==> src/rtl/sensor_period_capture.sv <==
`default_nettype none
// ============================================================================
// Module   : sensor_period_capture
// Purpose  : Front end of the theremin sensor filter chain. Synchronises the
//            raw oscillator square wave and counts the CLK cycles spanned by
//            2^AVG_SHIFT consecutive input periods. Each result is handed to
//            the downstream 2-phase filter only on its sampling phase
//            (PHASE==0). A stalled oscillator is reported as an all-ones
//            value together with the TIMEOUT flag.
// Revision : 1.0 - initial release
// ============================================================================
module sensor_period_capture #(
  parameter int DATA_BITS  = 32,  // width of OUT_VALUE, >= COUNT_BITS+1
  parameter int COUNT_BITS = 24,  // width of the window cycle counter
  parameter int AVG_SHIFT  = 4    // window length is 2^AVG_SHIFT periods (0..8)
) (
  input  logic                 CLK,
  input  logic                 RESET,
  input  logic                 FREQ_IN,
  output logic                 PHASE,
  output logic [DATA_BITS-1:0] OUT_VALUE,
  output logic                 OUT_VALID,
  output logic                 TIMEOUT
);

  // Edge counter needs at least one bit, even when a window is one period.
  localparam int EDGE_W = (AVG_SHIFT > 0) ? AVG_SHIFT : 1;

  // Index of the rising edge that closes a window (N-1).
  localparam logic [EDGE_W-1:0] c_last_edge = EDGE_W'((1 << AVG_SHIFT) - 1);

  // Counter value at which the oscillator is declared stalled.
  localparam logic [COUNT_BITS-1:0] c_cnt_max = '1;

  typedef enum logic [1:0] {
    ST_WAIT_FIRST = 2'd0,
    ST_MEASURE    = 2'd1,
    ST_TIMEOUT    = 2'd2
  } state_t;

  // Input synchroniser
  logic r_s1;
  logic r_s2;
  logic r_s3;
  logic w_rise;

  // Measurement state
  state_t              r_state;
  logic [COUNT_BITS-1:0] r_cnt;
  logic [EDGE_W-1:0]     r_edge_cnt;
  logic                  r_timeout;

  // Result handoff
  logic                 r_phase;
  logic                 r_pend_valid;
  logic [DATA_BITS-1:0] r_pend_value;
  logic [DATA_BITS-1:0] r_out_value;
  logic                 r_out_valid;

  // Combinational event decode
  logic                  w_close;
  logic                  w_stall;
  logic [COUNT_BITS:0]   w_result;
  logic                  w_new_valid;
  logic [DATA_BITS-1:0]  w_new_value;
  logic                  w_pend_valid_nxt;
  logic [DATA_BITS-1:0]  w_pend_value_nxt;

  // Three-flop synchroniser for the asynchronous oscillator input.
  always_ff @(posedge CLK) begin
    if (RESET) begin
      r_s1 <= 1'b0;
      r_s2 <= 1'b0;
      r_s3 <= 1'b0;
    end else begin
      r_s1 <= FREQ_IN;
      r_s2 <= r_s1;
      r_s3 <= r_s2;
    end
  end

  // Only rising edges of the oscillator are measured.
  assign w_rise = r_s2 & ~r_s3;

  // Decode window close / stall events and the resulting pending value.
  always_comb begin
    w_close  = (r_state == ST_MEASURE) && w_rise && (r_edge_cnt == c_last_edge);
    // A closing edge wins over the stall check, so cnt==max on a closing
    // edge still yields the legal maximum 2^COUNT_BITS.
    w_stall  = (r_state == ST_MEASURE) && !w_close && (r_cnt == c_cnt_max);
    w_result = {1'b0, r_cnt} + (COUNT_BITS + 1)'(1);

    w_new_valid = w_close | w_stall;
    w_new_value = w_stall ? {DATA_BITS{1'b1}} : DATA_BITS'(w_result);

    // Newer result always overwrites an unpublished one.
    w_pend_valid_nxt = w_new_valid | r_pend_valid;
    w_pend_value_nxt = w_new_valid ? w_new_value : r_pend_value;
  end

  // Measurement FSM: window counters and the registered TIMEOUT flag.
  always_ff @(posedge CLK) begin
    if (RESET) begin
      r_state    <= ST_WAIT_FIRST;
      r_cnt      <= '0;
      r_edge_cnt <= '0;
      r_timeout  <= 1'b0;
    end else begin
      case (r_state)
        ST_WAIT_FIRST: begin
          // First edge only arms; the partial period before it is unknown.
          if (w_rise) begin
            r_state    <= ST_MEASURE;
            r_cnt      <= '0;
            r_edge_cnt <= '0;
          end
        end

        ST_MEASURE: begin
          if (w_close) begin
            // Next window starts at this edge, keeping periods contiguous.
            r_cnt      <= '0;
            r_edge_cnt <= '0;
          end else if (w_stall) begin
            r_state   <= ST_TIMEOUT;
            r_timeout <= 1'b1;
          end else if (w_rise) begin
            r_edge_cnt <= r_edge_cnt + EDGE_W'(1);
            r_cnt      <= r_cnt + COUNT_BITS'(1);
          end else begin
            r_cnt <= r_cnt + COUNT_BITS'(1);
          end
        end

        ST_TIMEOUT: begin
          // Any edge proves the oscillator is alive again; re-arm.
          if (w_rise) begin
            r_state    <= ST_MEASURE;
            r_cnt      <= '0;
            r_edge_cnt <= '0;
            r_timeout  <= 1'b0;
          end
        end

        default: begin
          r_state   <= ST_WAIT_FIRST;
          r_timeout <= 1'b0;
        end
      endcase
    end
  end

  // Free-running phase strobe and publish of pending results on PHASE==1
  // edges, so outputs only change in the filter's sampling phase.
  always_ff @(posedge CLK) begin
    if (RESET) begin
      r_phase      <= 1'b0;
      r_pend_valid <= 1'b0;
      r_pend_value <= '0;
      r_out_value  <= '0;
      r_out_valid  <= 1'b0;
    end else begin
      r_phase <= ~r_phase;
      if (r_phase && w_pend_valid_nxt) begin
        r_out_value  <= w_pend_value_nxt;
        r_out_valid  <= 1'b1;
        r_pend_valid <= 1'b0;
      end else begin
        r_out_valid  <= 1'b0;
        r_pend_valid <= w_pend_valid_nxt;
        r_pend_value <= w_pend_value_nxt;
      end
    end
  end

  assign PHASE     = r_phase;
  assign OUT_VALUE = r_out_value;
  assign OUT_VALID = r_out_valid;
  assign TIMEOUT   = r_timeout;

endmodule
`default_nettype wire

==> config.mk <==
export PLATFORM = asap7
export DESIGN_NAME = sensor_period_capture
export DESIGN_NICKNAME = d
export VERILOG_FILES = /design/src/rtl/sensor_period_capture.sv
export SDC_FILE = /design/constraint.sdc
export NUM_CORES = 1
export LEC_CHECK = 0
export BUFFER_PORTS_ARGS = -buffer_cell BUFx4_ASAP7_75t_R
export CAP_MARGIN = 20
export CORE_MARGIN = 1
export CORE_UTILIZATION = 40
export CORNER = BC
export CTS_CLUSTER_DIAMETER = 20
export DETAILED_ROUTE_END_ITERATION = 6
export GPL_TIMING_DRIVEN = 0
export PLACE_DENSITY = 0.57
export SYNTH_ARGS = -nofsm -noshare
export SYNTH_HDL_FRONTEND = slang
export SYNTH_SLANG_ARGS = --single-unit
==> constraint.sdc <==
# times in ps, capacitances in fF
create_clock -name CLK -period 760 [get_ports CLK]
set_input_delay 38 -clock CLK [delete_from_list [all_inputs] [get_ports CLK]]
set_output_delay 38 -clock CLK [all_outputs]
set_load 3 [all_outputs]
Word-level counts from Yosys, hierarchy flattened
Index checks and enable logic that the tools add are counted.
{"block": "totals", "register_bits": 101, "latchBits": 0, "ram_bits": 0, "romBits": 0, "output_inout_bits": 35, "n_memories": 0}
{"block": "op_classes", "n_addsub": 3, "mul": 0, "n_div": 0, "order_cmp": 0, "eq_ne": 10, "n_shift": 0, "muxes": 20, "bitwise_logic": 6, "reduce_logical": 14}
{"cell": "24-bit 2-to-1 mux", "count": 3}
{"cell": "32-bit 2-to-1 mux", "count": 2}
{"cell": "24-bit case mux with 2 select lines", "count": 1}
{"cell": "24-bit by 1-bit adder with 25-bit output (second input constant)", "count": 1}
{"cell": "24-bit by 1-bit adder with 24-bit output (second input constant)", "count": 1}
{"cell": "24-bit == test (second input constant)", "count": 1}
{"cell": "4-bit 2-to-1 mux", "count": 4}
{"cell": "4-bit case mux with 2 select lines", "count": 1}
{"cell": "4-bit AND reduction", "count": 2}
{"cell": "2-bit 2-to-1 mux", "count": 3}
{"cell": "2-bit inequality test (second input constant)", "count": 3}
{"cell": "3-bit inequality test (second input constant)", "count": 2}
{"cell": "3-bit AND reduction", "count": 2}
{"cell": "1-bit logical AND", "count": 5}
{"cell": "4-bit by 1-bit adder with 4-bit output (second input constant)", "count": 1}
{"cell": "4-bit == test (second input constant)", "count": 1}
{"cell": "1-bit 2-to-1 mux", "count": 4}
{"cell": "2-bit case mux with 2 select lines", "count": 1}
{"cell": "2-bit OR reduction", "count": 2}
{"cell": "1-bit NOT", "count": 3}
{"cell": "1-bit case mux with 3 select lines", "count": 1}
{"cell": "2-bit by 1-bit == test with 1-bit output (second input constant)", "count": 1}
{"cell": "2-bit == test (second input constant)", "count": 1}
{"cell": "2-bit zero test", "count": 1}
{"cell": "other kinds (5)", "count": 6}

Depth between registers and ports, before layout
Gate-level depths: netlist of run 1.
{"block": "logic_depth", "word_depth": 11, "depth_mapped": 11, "ltp_nobuf": 6}

Least setup slack after synthesis of run 1
No wires, ideal clock.
{"block": "synth_timing", "kind": "flip-flop to flip-flop", "from": "reg r_cnt[4]", "to": "reg r_out_value[25] (netlist: OUT_VALUE[25])", "arrival_time_ps": 264.7, "required_time_ps": 745.6, "setup_slack_ps": 481.0, "stages_incl_launch_ff": 12, "synth_period_minus_slack_ps": 279.0, "path_cell_list": "DFFHQNx1 OR5x1 BUFx3 OR5x1 BUFx6f OR2x2 BUFx3 OA211x2 BUFx6f OR2x2 BUFx6f OAI22x1"}
{"block": "synth_between", "elab_chain_cells": 5, "elab_cells_between_ends": 7, "cone_classes": "1 x eq/ne; 2 x mux; 2 x bitwise; 2 x reduce/logical"}
{"item": "start, declared", "line": "49", "text": "logic [COUNT_BITS-1:0] r_cnt;"}
{"item": "start signal, assigned", "line": "129", "text": "r_cnt <= r_cnt + COUNT_BITS'(1);"}
{"item": "start signal, assigned", "line": "131", "text": "r_cnt <= r_cnt + COUNT_BITS'(1);"}
{"item": "24-bit == test (*)", "line": "90", "text": "w_stall = (r_state == ST_MEASURE) && !w_close && (r_cnt == c_cnt_max);"}
{"item": "1-bit logical AND (*)", "line": "90"}
{"item": "1-bit bitwise OR", "line": "93", "text": "w_new_valid = w_close | w_stall;"}
{"item": "1-bit bitwise OR", "line": "97", "text": "w_pend_valid_nxt = w_new_valid | r_pend_valid;"}
{"item": "1-bit logical AND", "line": "164", "text": "if (r_phase && w_pend_valid_nxt) begin"}
{"item": "end signal, assigned", "line": "165", "text": "r_out_value <= w_pend_value_nxt;"}
{"item": "end, declared", "line": "57", "text": "logic [DATA_BITS-1:0] r_out_value;"}
Mark *: on every way between the ends. The rest lies on a longest branch, timed or not.
A chain may end at the register's enable or synchronous reset.

Worst setup path in the final report of run 1
{"block": "layout_timing", "from": "reg r_cnt[0]", "to": "reg r_out_value[17] (netlist: OUT_VALUE[17])"}
{"block": "layout_between", "elab_chain_cells": 5, "elab_cells_between_ends": 8, "cone_classes": "1 x add/sub; 1 x eq/ne; 2 x mux; 2 x bitwise; 2 x reduce/logical"}
{"item": "parallel branches: the longest is 5 deep, another holds 24-bit by 1-bit adder with 25-bit output"}
Several ways; the timed one is not identified.

==> impl_metrics.prom, run 1 <==
# TYPE chip_impl_metric gauge
chip_impl_info{name="status",value="finished clean"} 1
chip_impl_metric{name="routabilityCongestion",unit=""} 0.545
chip_impl_metric{name="setup-violations-final",unit=""} 0
chip_impl_metric{name="signal_arrival_time_at_the_worst_endpoint",unit="ps"} 347
chip_impl_metric{name="area.growth.synth_to_final",unit="%"} 13.1
chip_impl_metric{name="gr-total-overflow",unit=""} 0
chip_impl_info{name="critical_path.endpoint_type",value="flop"} 1
chip_impl_metric{name="deepest_level_of_the_cts_h_tree",unit=""} 3
chip_impl_metric{name="finalInstanceArea",unit="um2"} 78.7
chip_impl_metric{name="drive_above_1_share",unit="%"} 31.3
chip_impl_metric{name="synth-warning-count",unit=""} 1
chip_impl_info{name="tritoncts",value="built"} 1
chip_impl_info{name="timing.hold.worst.start",value="FREQ_IN"} 1
chip_impl_metric{name="tightest_slew",unit="ps"} 56.2
chip_impl_metric{name="irDropWorstVdd",unit="mV"} 1.72
chip_impl_info{name="cts_root_buffer",value="BUFx4"} 1
chip_impl_metric{name="wl_m4",unit="um"} 110
chip_impl_metric{name="worstPathRequired",unit="ps"} 800
chip_impl_metric{name="core_area",unit="um2"} 170
chip_impl_metric{name="cts_num_sinks",unit=""} 101
chip_impl_metric{name="max_cap_violations",unit=""} 0
chip_impl_metric{name="final_antenna_net_count",unit=""} 0
chip_impl_metric{name="avgSynthCellArea",unit="um2"} 0.140
chip_impl_metric{name="avgViaCountPerCell",unit=""} 7.27
chip_impl_info{name="rsz0062_at_grt",value="no"} 1
chip_impl_metric{name="relSlewSlack",unit="%"} 82.4
chip_impl_metric{name="cts-resized-gates",unit=""} 0
chip_impl_metric{name="layout.filler_cells",unit=""} 877
chip_impl_info{name="mostFrequentLayoutCells",value="DFFHQNx1 (101), INVx1 (64), OAI22x1 (59), BUFx4 (45), AO21x1 (37)"} 1
chip_impl_metric{name="dpl-instance-area",unit="um2"} 76.1
chip_impl_metric{name="cellPowerDensity",unit="nW/um2"} 4450
chip_impl_metric{name="final_nets",unit=""} 548
chip_impl_metric{name="count_of_state_elements_after_synthesis",unit=""} 101
chip_impl_metric{name="number_of_nets_in_the_synthesized_netlist",unit=""} 500
chip_impl_metric{name="route.vias.total",unit=""} 4695
chip_impl_metric{name="vias_in_the_first_global_route",unit=""} 4375
chip_impl_metric{name="wl_m3",unit="um"} 673
chip_impl_info{name="hold_path.class",value="input port to flop"} 1
chip_impl_metric{name="fp.dieH",unit="um"} 15.2
chip_impl_metric{name="die_w",unit="um"} 15.2
chip_impl_metric{name="fin_total_pwr",unit="mW"} 0.351
chip_impl_metric{name="die_outline_area",unit="um2"} 231
chip_impl_info{name="timing.rr.end",value="OUT_VALUE[17]$_SDFFE_PP0P_"} 1
chip_impl_metric{name="final_max_slew_viol_count",unit=""} 0
chip_impl_info{name="layout_commonest_cell",value="DFFHQNx1"} 1
chip_impl_metric{name="syn_inst",unit=""} 497
chip_impl_metric{name="fin_crit_sh",unit="%"} 40.4
chip_impl_metric{name="whs_path_depth",unit=""} 3
chip_impl_metric{name="seq_area_frac_synth",unit="%"} 42.3
chip_impl_metric{name="floorplan.rows",unit=""} 48
chip_impl_metric{name="largest_net_degree_at_the_start_of_global_routing",unit=""} 20
chip_impl_info{name="timing_worst_setup_path_type",value="flop to flop"} 1
chip_impl_metric{name="detailed_place_hpwl",unit="um"} 1050
chip_impl_info{name="crit_path_start_kind",value="flop"} 1
chip_impl_info{name="holdPathEnd",value="r_s1$_SDFF_PP0_"} 1
chip_impl_metric{name="m2_length",unit="um"} 598
chip_impl_metric{name="seqCellArea",unit="um2"} 29.5
chip_impl_metric{name="final_period_minus_worst_setup_slack",unit="ps"} 307
chip_impl_metric{name="detail_route.first_pass.iterations",unit=""} 4
chip_impl_metric{name="syn_area",unit="um2"} 69.6
chip_impl_metric{name="initial_utilization",unit="%"} 40.9
chip_impl_metric{name="reg2regPathDepth",unit=""} 11
chip_impl_metric{name="drtIter0Drc",unit=""} 120
chip_impl_metric{name="final.setup.tns",unit="ps"} 0
chip_impl_metric{name="static-leakage-power",unit="nW"} 50.7
chip_impl_metric{name="global_route_wire_length_before_repair",unit="um"} 2210
chip_impl_metric{name="avgRoutedWirePerCell",unit="um"} 2.18
chip_impl_metric{name="worst-r2r-setup-slack",unit="ps"} 453
chip_impl_metric{name="multi_input_area",unit="um2"} 33.5
chip_impl_metric{name="cts.clk_slew.worst_paths",unit="ps"} 25
chip_impl_metric{name="final-hold-violation-count",unit=""} 0
chip_impl_metric{name="tritoncts.num_buffers",unit=""} 9
chip_impl_metric{name="floorplan.io_pins",unit=""} 38
chip_impl_metric{name="drt-total-wl",unit="um"} 1410
chip_impl_info{name="worstReg2RegStart",value="r_cnt[0]$_SDFFE_PP0P_"} 1
chip_impl_metric{name="placement.io_buffers",unit=""} 36
chip_impl_metric{name="num_antenna_cells",unit=""} 0
chip_impl_metric{name="netlist-cell-type-count",unit=""} 28
chip_impl_metric{name="worstPathMaxFanout",unit=""} 10
chip_impl_metric{name="fmax",unit="MHz"} 3260
chip_impl_metric{name="final.setup_skew",unit="ps"} 4.89
chip_impl_metric{name="grt_util_all_layers",unit="%"} 7.64
chip_impl_metric{name="clk_latency",unit="ps"} 52
chip_impl_metric{name="post-route-drc-count",unit=""} 0
chip_impl_metric{name="ctsLongestPathBuffers",unit=""} 2
cells in the mapped netlist:
library cell | instances | share of area, %
OAI22x1 | 59 | 12
OA21x2 | 9 | 1.3
BUFx6f | 6 | 1.3
AOI21x1 | 18 | 3.0
AND4x1 | 5 | 0.73
BUFx2 | 19 | 2.0
DFFHQNx1 | 101 | 42
NAND2x1 | 11 | 1.4
OA211x2 | 17 | 2.8
OR5x1 | 4 | 0.67
OR3x1 | 21 | 2.6
AO32x1 | 15 | 2.5
OA22x2 | 3 | 0.63
XNOR2x2 | 19 | 4.4
OAI21x1 | 8 | 1.3
AND3x1 | 12 | 1.5
NOR3x1 | 2 | 0.46
BUFx12f | 4 | 1.5
OR4x1 | 10 | 1.5
BUFx3 | 7 | 0.88
AO221x1 | 1 | 0.21
OA31x2 | 1 | 0.31
AND2x2 | 17 | 2.1
XOR2x2 | 1 | 0.23
NOR2x1 | 10 | 1.3
OR2x2 | 16 | 2.0
INVx1 | 64 | 4.0
AO21x1 | 37 | 4.6
power by group:
| part | total, mW | internal [mW] | switching, mW |
|---|---|---|---|
| clock network | 0.129 | 0.0465 | 0.0826 |
| registers | 0.200 | 0.199 | 0.000928 |
| logic | 0.0213 | 0.00721 | 0.0141 |
| total | 0.351 | 0.253 | 0.0976 |
final cells by class:
cell class / count / share of cell area, %
Inverter: 64 / 3.56
Buffer: 36 / 4.98
Clock inverter: 6 / 1.78
Timing Repair Buffer: 37 / 4.76
Sequential cell: 101 / 37.4
Multi-Input combinational cell: 296 / 42.5
Clock buffer: 10 / 1.46
Tap cell: 96 / 3.56
sequential cells by signal (all words and copies together), names as in the netlist:
| register | cells |
|---|---|
| r_s1 | 1 |
| OUT_VALUE | 32 |
| TIMEOUT | 1 |
| r_state | 2 |
| OUT_VALID | 1 |
| r_pend_value | 32 |
| r_s3 | 1 |
| r_cnt | 24 |
| r_edge_cnt | 4 |
| r_s2 | 1 |
| r_pend_valid | 1 |
| PHASE | 1 |
worst max-delay path: stages, from the launching register on:
cell	delay [ps]
DFFHQNx1	53
OR5x1	33
BUFx3	20
OR5x1	37
BUFx6f	18
OR2x2	19
BUFx3	18
OA211x2	25
BUFx6f	15
BUFx12f	16
BUFx12f	16
OAI22x1	12
worst max path at each step:
stage,from,end,slack [ps]
6_report,r_cnt[0]$_SDFFE_PP0P_,OUT_VALUE[17]$_SDFFE_PP0P_,453
5_1_grt,r_cnt[0]$_SDFFE_PP0P_,OUT_VALUE[17]$_SDFFE_PP0P_,443
4_1_cts,r_cnt[0]$_SDFFE_PP0P_,OUT_VALUE[23]$_SDFFE_PP0P_,456
3_5_place_dp,r_cnt[0]$_SDFFE_PP0P_,OUT_VALUE[23]$_SDFFE_PP0P_,461
3_3_place_gp,r_cnt[0]$_SDFFE_PP0P_,OUT_VALUE[23]$_SDFFE_PP0P_,460
2_1_floorplan,r_cnt[4]$_SDFFE_PP0P_,OUT_VALUE[25]$_SDFFE_PP0P_,481
metrics by stage:
| stage | setup slack (ps) | util [%] | hold slack [ps] | cells |
|---|---|---|---|---|
| 3_3_place_gp | 460 | 44.8 | 33.7 | 629 |
| 2_1_floorplan | 481 | - | 32.8 | 497 |
| 5_1_grt | 443 | 46.3 | 10.6 | 646 |
| 4_1_cts | 456 | 46.3 | 0.0457 | 645 |
| 6_report | 453 | 46.3 | 12.0 | 646 |
| 3_5_place_dp | 461 | 44.8 | 33.7 | 629 |
metal layers:
metal  GRT usage [%]  vias to the layer above  part of all wire [%]
M1                 -                     1847                     -
M2              18.4                     2595                    43
M3              14.8                      223                    48
M4              2.25                       30                   7.8
M5              1.73                        0                   1.8
M6                 0                        0                     0
M7                 0                        -                     0
cell families after synthesis:
logic type,share of synthesized area (%)
buffers and inverters,9.65
XOR/XNOR,4.61
AND/OR/NAND/NOR,14.3
AO/OA/AOI/OAI,29.2
flip-flops,42.3
timing repair:
| action | CTS | global route |
|---|---|---|
| setup buffers | 0 | 0 |
| hold buffers | 0 | 1 |
| endpoints found under the hold margin | 0 | 1 |
Power figures use the tool's default switching activity.
==> run 2: changes to the inputs <==
--- a/config.mk
+++ b/config.mk
@@ -13,7 +13,7 @@
 export CTS_CLUSTER_DIAMETER = 20
 export DETAILED_ROUTE_END_ITERATION = 6
 export GPL_TIMING_DRIVEN = 0
-export PLACE_DENSITY = 0.57
+export PLACE_DENSITY = 0.59
 export SYNTH_ARGS = -nofsm -noshare
 export SYNTH_HDL_FRONTEND = slang
 export SYNTH_SLANG_ARGS = --single-unit
==> constraint.sdc (replaced) <==
# times in ps, capacitances in fF
create_clock -name CLK -period 265 [get_ports CLK]
set_input_delay 13.25 -clock CLK [delete_from_list [all_inputs] [get_ports CLK]]
set_output_delay 13.25 -clock CLK [all_outputs]
set_load 3 [all_outputs]
==> impl_metrics.prom, run 2 (synthesis results as in run 1) <==
# TYPE chip_impl_metric gauge
chip_impl_metric{name="finalInstanceArea",unit="um2"} 80.7
chip_impl_info{name="status",value="finished clean"} 1
chip_impl_metric{name="num_antenna_cells",unit=""} 0
chip_impl_metric{name="whs_path_depth",unit=""} 4
chip_impl_metric{name="cts_num_sinks",unit=""} 101
chip_impl_metric{name="core_area",unit="um2"} 170
chip_impl_metric{name="vias_in_the_first_global_route",unit=""} 4382
chip_impl_metric{name="final_antenna_net_count",unit=""} 0
chip_impl_metric{name="swShare",unit="%"} 25.0
chip_impl_metric{name="floorplan.io_pins",unit=""} 38
chip_impl_metric{name="final-hold-violation-count",unit=""} 0
chip_impl_metric{name="fin_crit_sh",unit="%"} 97.3
chip_impl_info{name="tritoncts",value="built"} 1
chip_impl_metric{name="worstPathRequired",unit="ps"} 304
chip_impl_metric{name="grt_util_all_layers",unit="%"} 7.83
chip_impl_info{name="cp_common_cell",value="BUFx12f"} 1
chip_impl_metric{name="worstPathBufferInverterCount",unit=""} 3
chip_impl_metric{name="detail_route.first_pass.iterations",unit=""} 4
chip_impl_metric{name="setup-violations-final",unit=""} 0
chip_impl_info{name="crit_path_start_kind",value="flop"} 1
chip_impl_metric{name="seqCellArea",unit="um2"} 29.5
chip_impl_metric{name="critPathMaxStageDelay",unit="ps"} 52
chip_impl_metric{name="fmax",unit="MHz"} 3880
chip_impl_info{name="cts_root_buffer",value="BUFx4"} 1
chip_impl_metric{name="hold_slack_final",unit="ps"} 2.92
chip_impl_metric{name="deepest_level_of_the_cts_h_tree",unit=""} 3
chip_impl_metric{name="post-route-drc-count",unit=""} 0
chip_impl_metric{name="irDropWorstVdd",unit="mV"} 3.32
chip_impl_metric{name="detailed_place_hpwl",unit="um"} 1040
chip_impl_metric{name="final_period_minus_worst_setup_slack",unit="ps"} 258
chip_impl_metric{name="final.setup_skew",unit="ps"} 3.86
chip_impl_metric{name="ctsLongestPathBuffers",unit=""} 2
chip_impl_metric{name="dpl-instance-area",unit="um2"} 76.4
chip_impl_metric{name="cellPowerDensity",unit="nW/um2"} 12800
chip_impl_metric{name="routabilityCongestion",unit=""} 0.543
chip_impl_info{name="timing_worst_setup_path_type",value="flop to flop"} 1
chip_impl_info{name="rsz0062_at_grt",value="no"} 1
chip_impl_metric{name="layout.filler_cells",unit=""} 850
chip_impl_metric{name="drive_above_1_share",unit="%"} 35.4
chip_impl_metric{name="pwr-share-clk",unit="%"} 37.7
chip_impl_info{name="hold_path.class",value="input port to flop"} 1
chip_impl_metric{name="switching_power_of_the_nets",unit="mW"} 0.258
chip_impl_metric{name="timing.critical_path.depth",unit=""} 8
chip_impl_metric{name="die_w",unit="um"} 15.2
chip_impl_metric{name="cell_internal_pwr",unit="mW"} 0.773
chip_impl_metric{name="avgRoutedWirePerCell",unit="um"} 2.16
chip_impl_metric{name="drt-total-wl",unit="um"} 1430
chip_impl_info{name="critical_path.endpoint_type",value="flop"} 1
chip_impl_metric{name="gr-total-overflow",unit=""} 0
chip_impl_info{name="cp_slowest_cell",value="DFFHQNx1"} 1
chip_impl_metric{name="static-leakage-power",unit="nW"} 55.0
chip_impl_metric{name="comb_power_share",unit="%"} 6.6
chip_impl_metric{name="tritoncts.num_buffers",unit=""} 9
chip_impl_metric{name="die_outline_area",unit="um2"} 231
chip_impl_metric{name="clk_latency",unit="ps"} 51
chip_impl_info{name="largest_delay_contributor_family_on_the_critical_path",value="simple AND/OR/NAND/NOR gates"} 1
chip_impl_metric{name="final_nets",unit=""} 565
chip_impl_metric{name="fp.dieH",unit="um"} 15.2
chip_impl_metric{name="relSlewSlack",unit="%"} 82.3
chip_impl_metric{name="worstPathMaxFanout",unit=""} 6
chip_impl_metric{name="reg2regPathDepth",unit=""} 8
chip_impl_metric{name="drtIter0Drc",unit=""} 157
chip_impl_metric{name="max_cap_violations",unit=""} 0
chip_impl_metric{name="signal_arrival_time_at_the_worst_endpoint",unit="ps"} 296
chip_impl_metric{name="route.vias.total",unit=""} 4794
chip_impl_metric{name="global_route_wire_length_before_repair",unit="um"} 2270
chip_impl_metric{name="area.growth.synth_to_final",unit="%"} 15.8
chip_impl_metric{name="largest_net_degree_at_the_start_of_global_routing",unit=""} 18
chip_impl_metric{name="final_max_slew_viol_count",unit=""} 0
chip_impl_metric{name="tightest_slew",unit="ps"} 56.6
chip_impl_info{name="path_cells",value="OR4x1 -> OR5x1 -> OR2x2 -> BUFx6f -> OA211x2 -> BUFx12f -> BUFx12f -> OAI22x1"} 1
chip_impl_metric{name="multi_input_area",unit="um2"} 33.7
chip_impl_metric{name="initial_utilization",unit="%"} 40.9
chip_impl_metric{name="cts.clk_slew.worst_paths",unit="ps"} 23
chip_impl_info{name="mostFrequentLayoutCells",value="DFFHQNx1 (98), INVx1 (63), OAI22x1 (59), BUFx4 (45), AO21x1 (31)"} 1
chip_impl_metric{name="seqPwrFrac",unit="%"} 55.7
chip_impl_info{name="layout_commonest_cell",value="DFFHQNx1"} 1
chip_impl_metric{name="avgViaCountPerCell",unit=""} 7.23
chip_impl_metric{name="floorplan.rows",unit=""} 48
chip_impl_metric{name="placement.io_buffers",unit=""} 36
[run 2: changes by cell type in the layout (fill, tap and decap cells not counted), sizes merged]
cell,before,now
OA21,9,10
BUF,83,101
CKINVDC,3,0
INV,67,68
[run 2: worst paths after layout]
check	startpoint	slack, ps	end
worst max-delay path	r_cnt[11]$_SDFFE_PP0P_	7	OUT_VALUE[19]$_SDFFE_PP0P_
worst min-delay path	RESET	3	r_cnt[22]$_SDFFE_PP0P_
worst max register to register	r_cnt[11]$_SDFFE_PP0P_	7	OUT_VALUE[19]$_SDFFE_PP0P_
worst min register to register	r_s1$_SDFF_PP0_	33	r_s2$_SDFF_PP0_
[run 2: worst reg2reg max path: stages (launching register included)]
cell	delay, ps
DFFHQNx1	52
OR4x1	34
OR5x1	41
OR2x2	23
BUFx6f	15
OA211x2	32
BUFx12f	20
BUFx12f	15
OAI22x1	14
[run 2: timing repair]
action / 4_1_cts / 5_1_grt
endpoints found under the setup margin: 75 / 63
setup buffers: 12 / 6
gates cloned: 2 / 0
endpoints found under the hold margin: 5 / 0
resized for setup: 21 / 3
hold buffers: 4 / 0
pin swaps: 8 / 4
[run 2: final cells by class]
cell class | instances | share of cell area [%]
Sequential cell | 101 | 36.6
Buffer | 30 | 4.48
Tap cell | 96 | 3.47
Inverter | 64 | 3.51
Multi-Input combinational cell | 297 | 41.8
Clock buffer | 12 | 2.06
Timing Repair Buffer | 59 | 7.56
Clock inverter | 4 | 0.542
[run 2: per-layer routing]
| layer | up-vias | global-route usage [%] | wire, um |
|---|---|---|---|
| M7 | - | 0 | 0 |
| M6 | 0 | 0 | 0 |
| M5 | 0 | 2.47 | 34 |
| M4 | 31 | 1.63 | 112 |
| M3 | 245 | 15.2 | 686 |
| M2 | 2635 | 18.8 | 598 |
| M1 | 1883 | - | - |
[run 2: power groups by stage]
stage	clock network [mW]	registers, mW	logic (mW)
floorplan	0	0.598	0.0533
global placement	0	0.598	0.0626
detailed placement	0	0.598	0.0628
CTS	0.394	0.574	0.0677
global route	0.409	0.574	0.0701
finish	0.389	0.574	0.0677
[run 2: through the flow]
stage	setup TNS, ps	utilization, %	setup WS, ps	total power, mW	std cells
6_report	0	47.4	7.21	1.03	663
5_1_grt	0	47.4	0.326	1.05	663
4_1_cts	-206	47.3	-6.41	1.04	659
3_5_place_dp	-1534	44.9	-29.3	0.661	629
3_3_place_gp	-1494	44.9	-28.5	0.661	629
2_1_floorplan	-328	-	-9.15	0.651	497
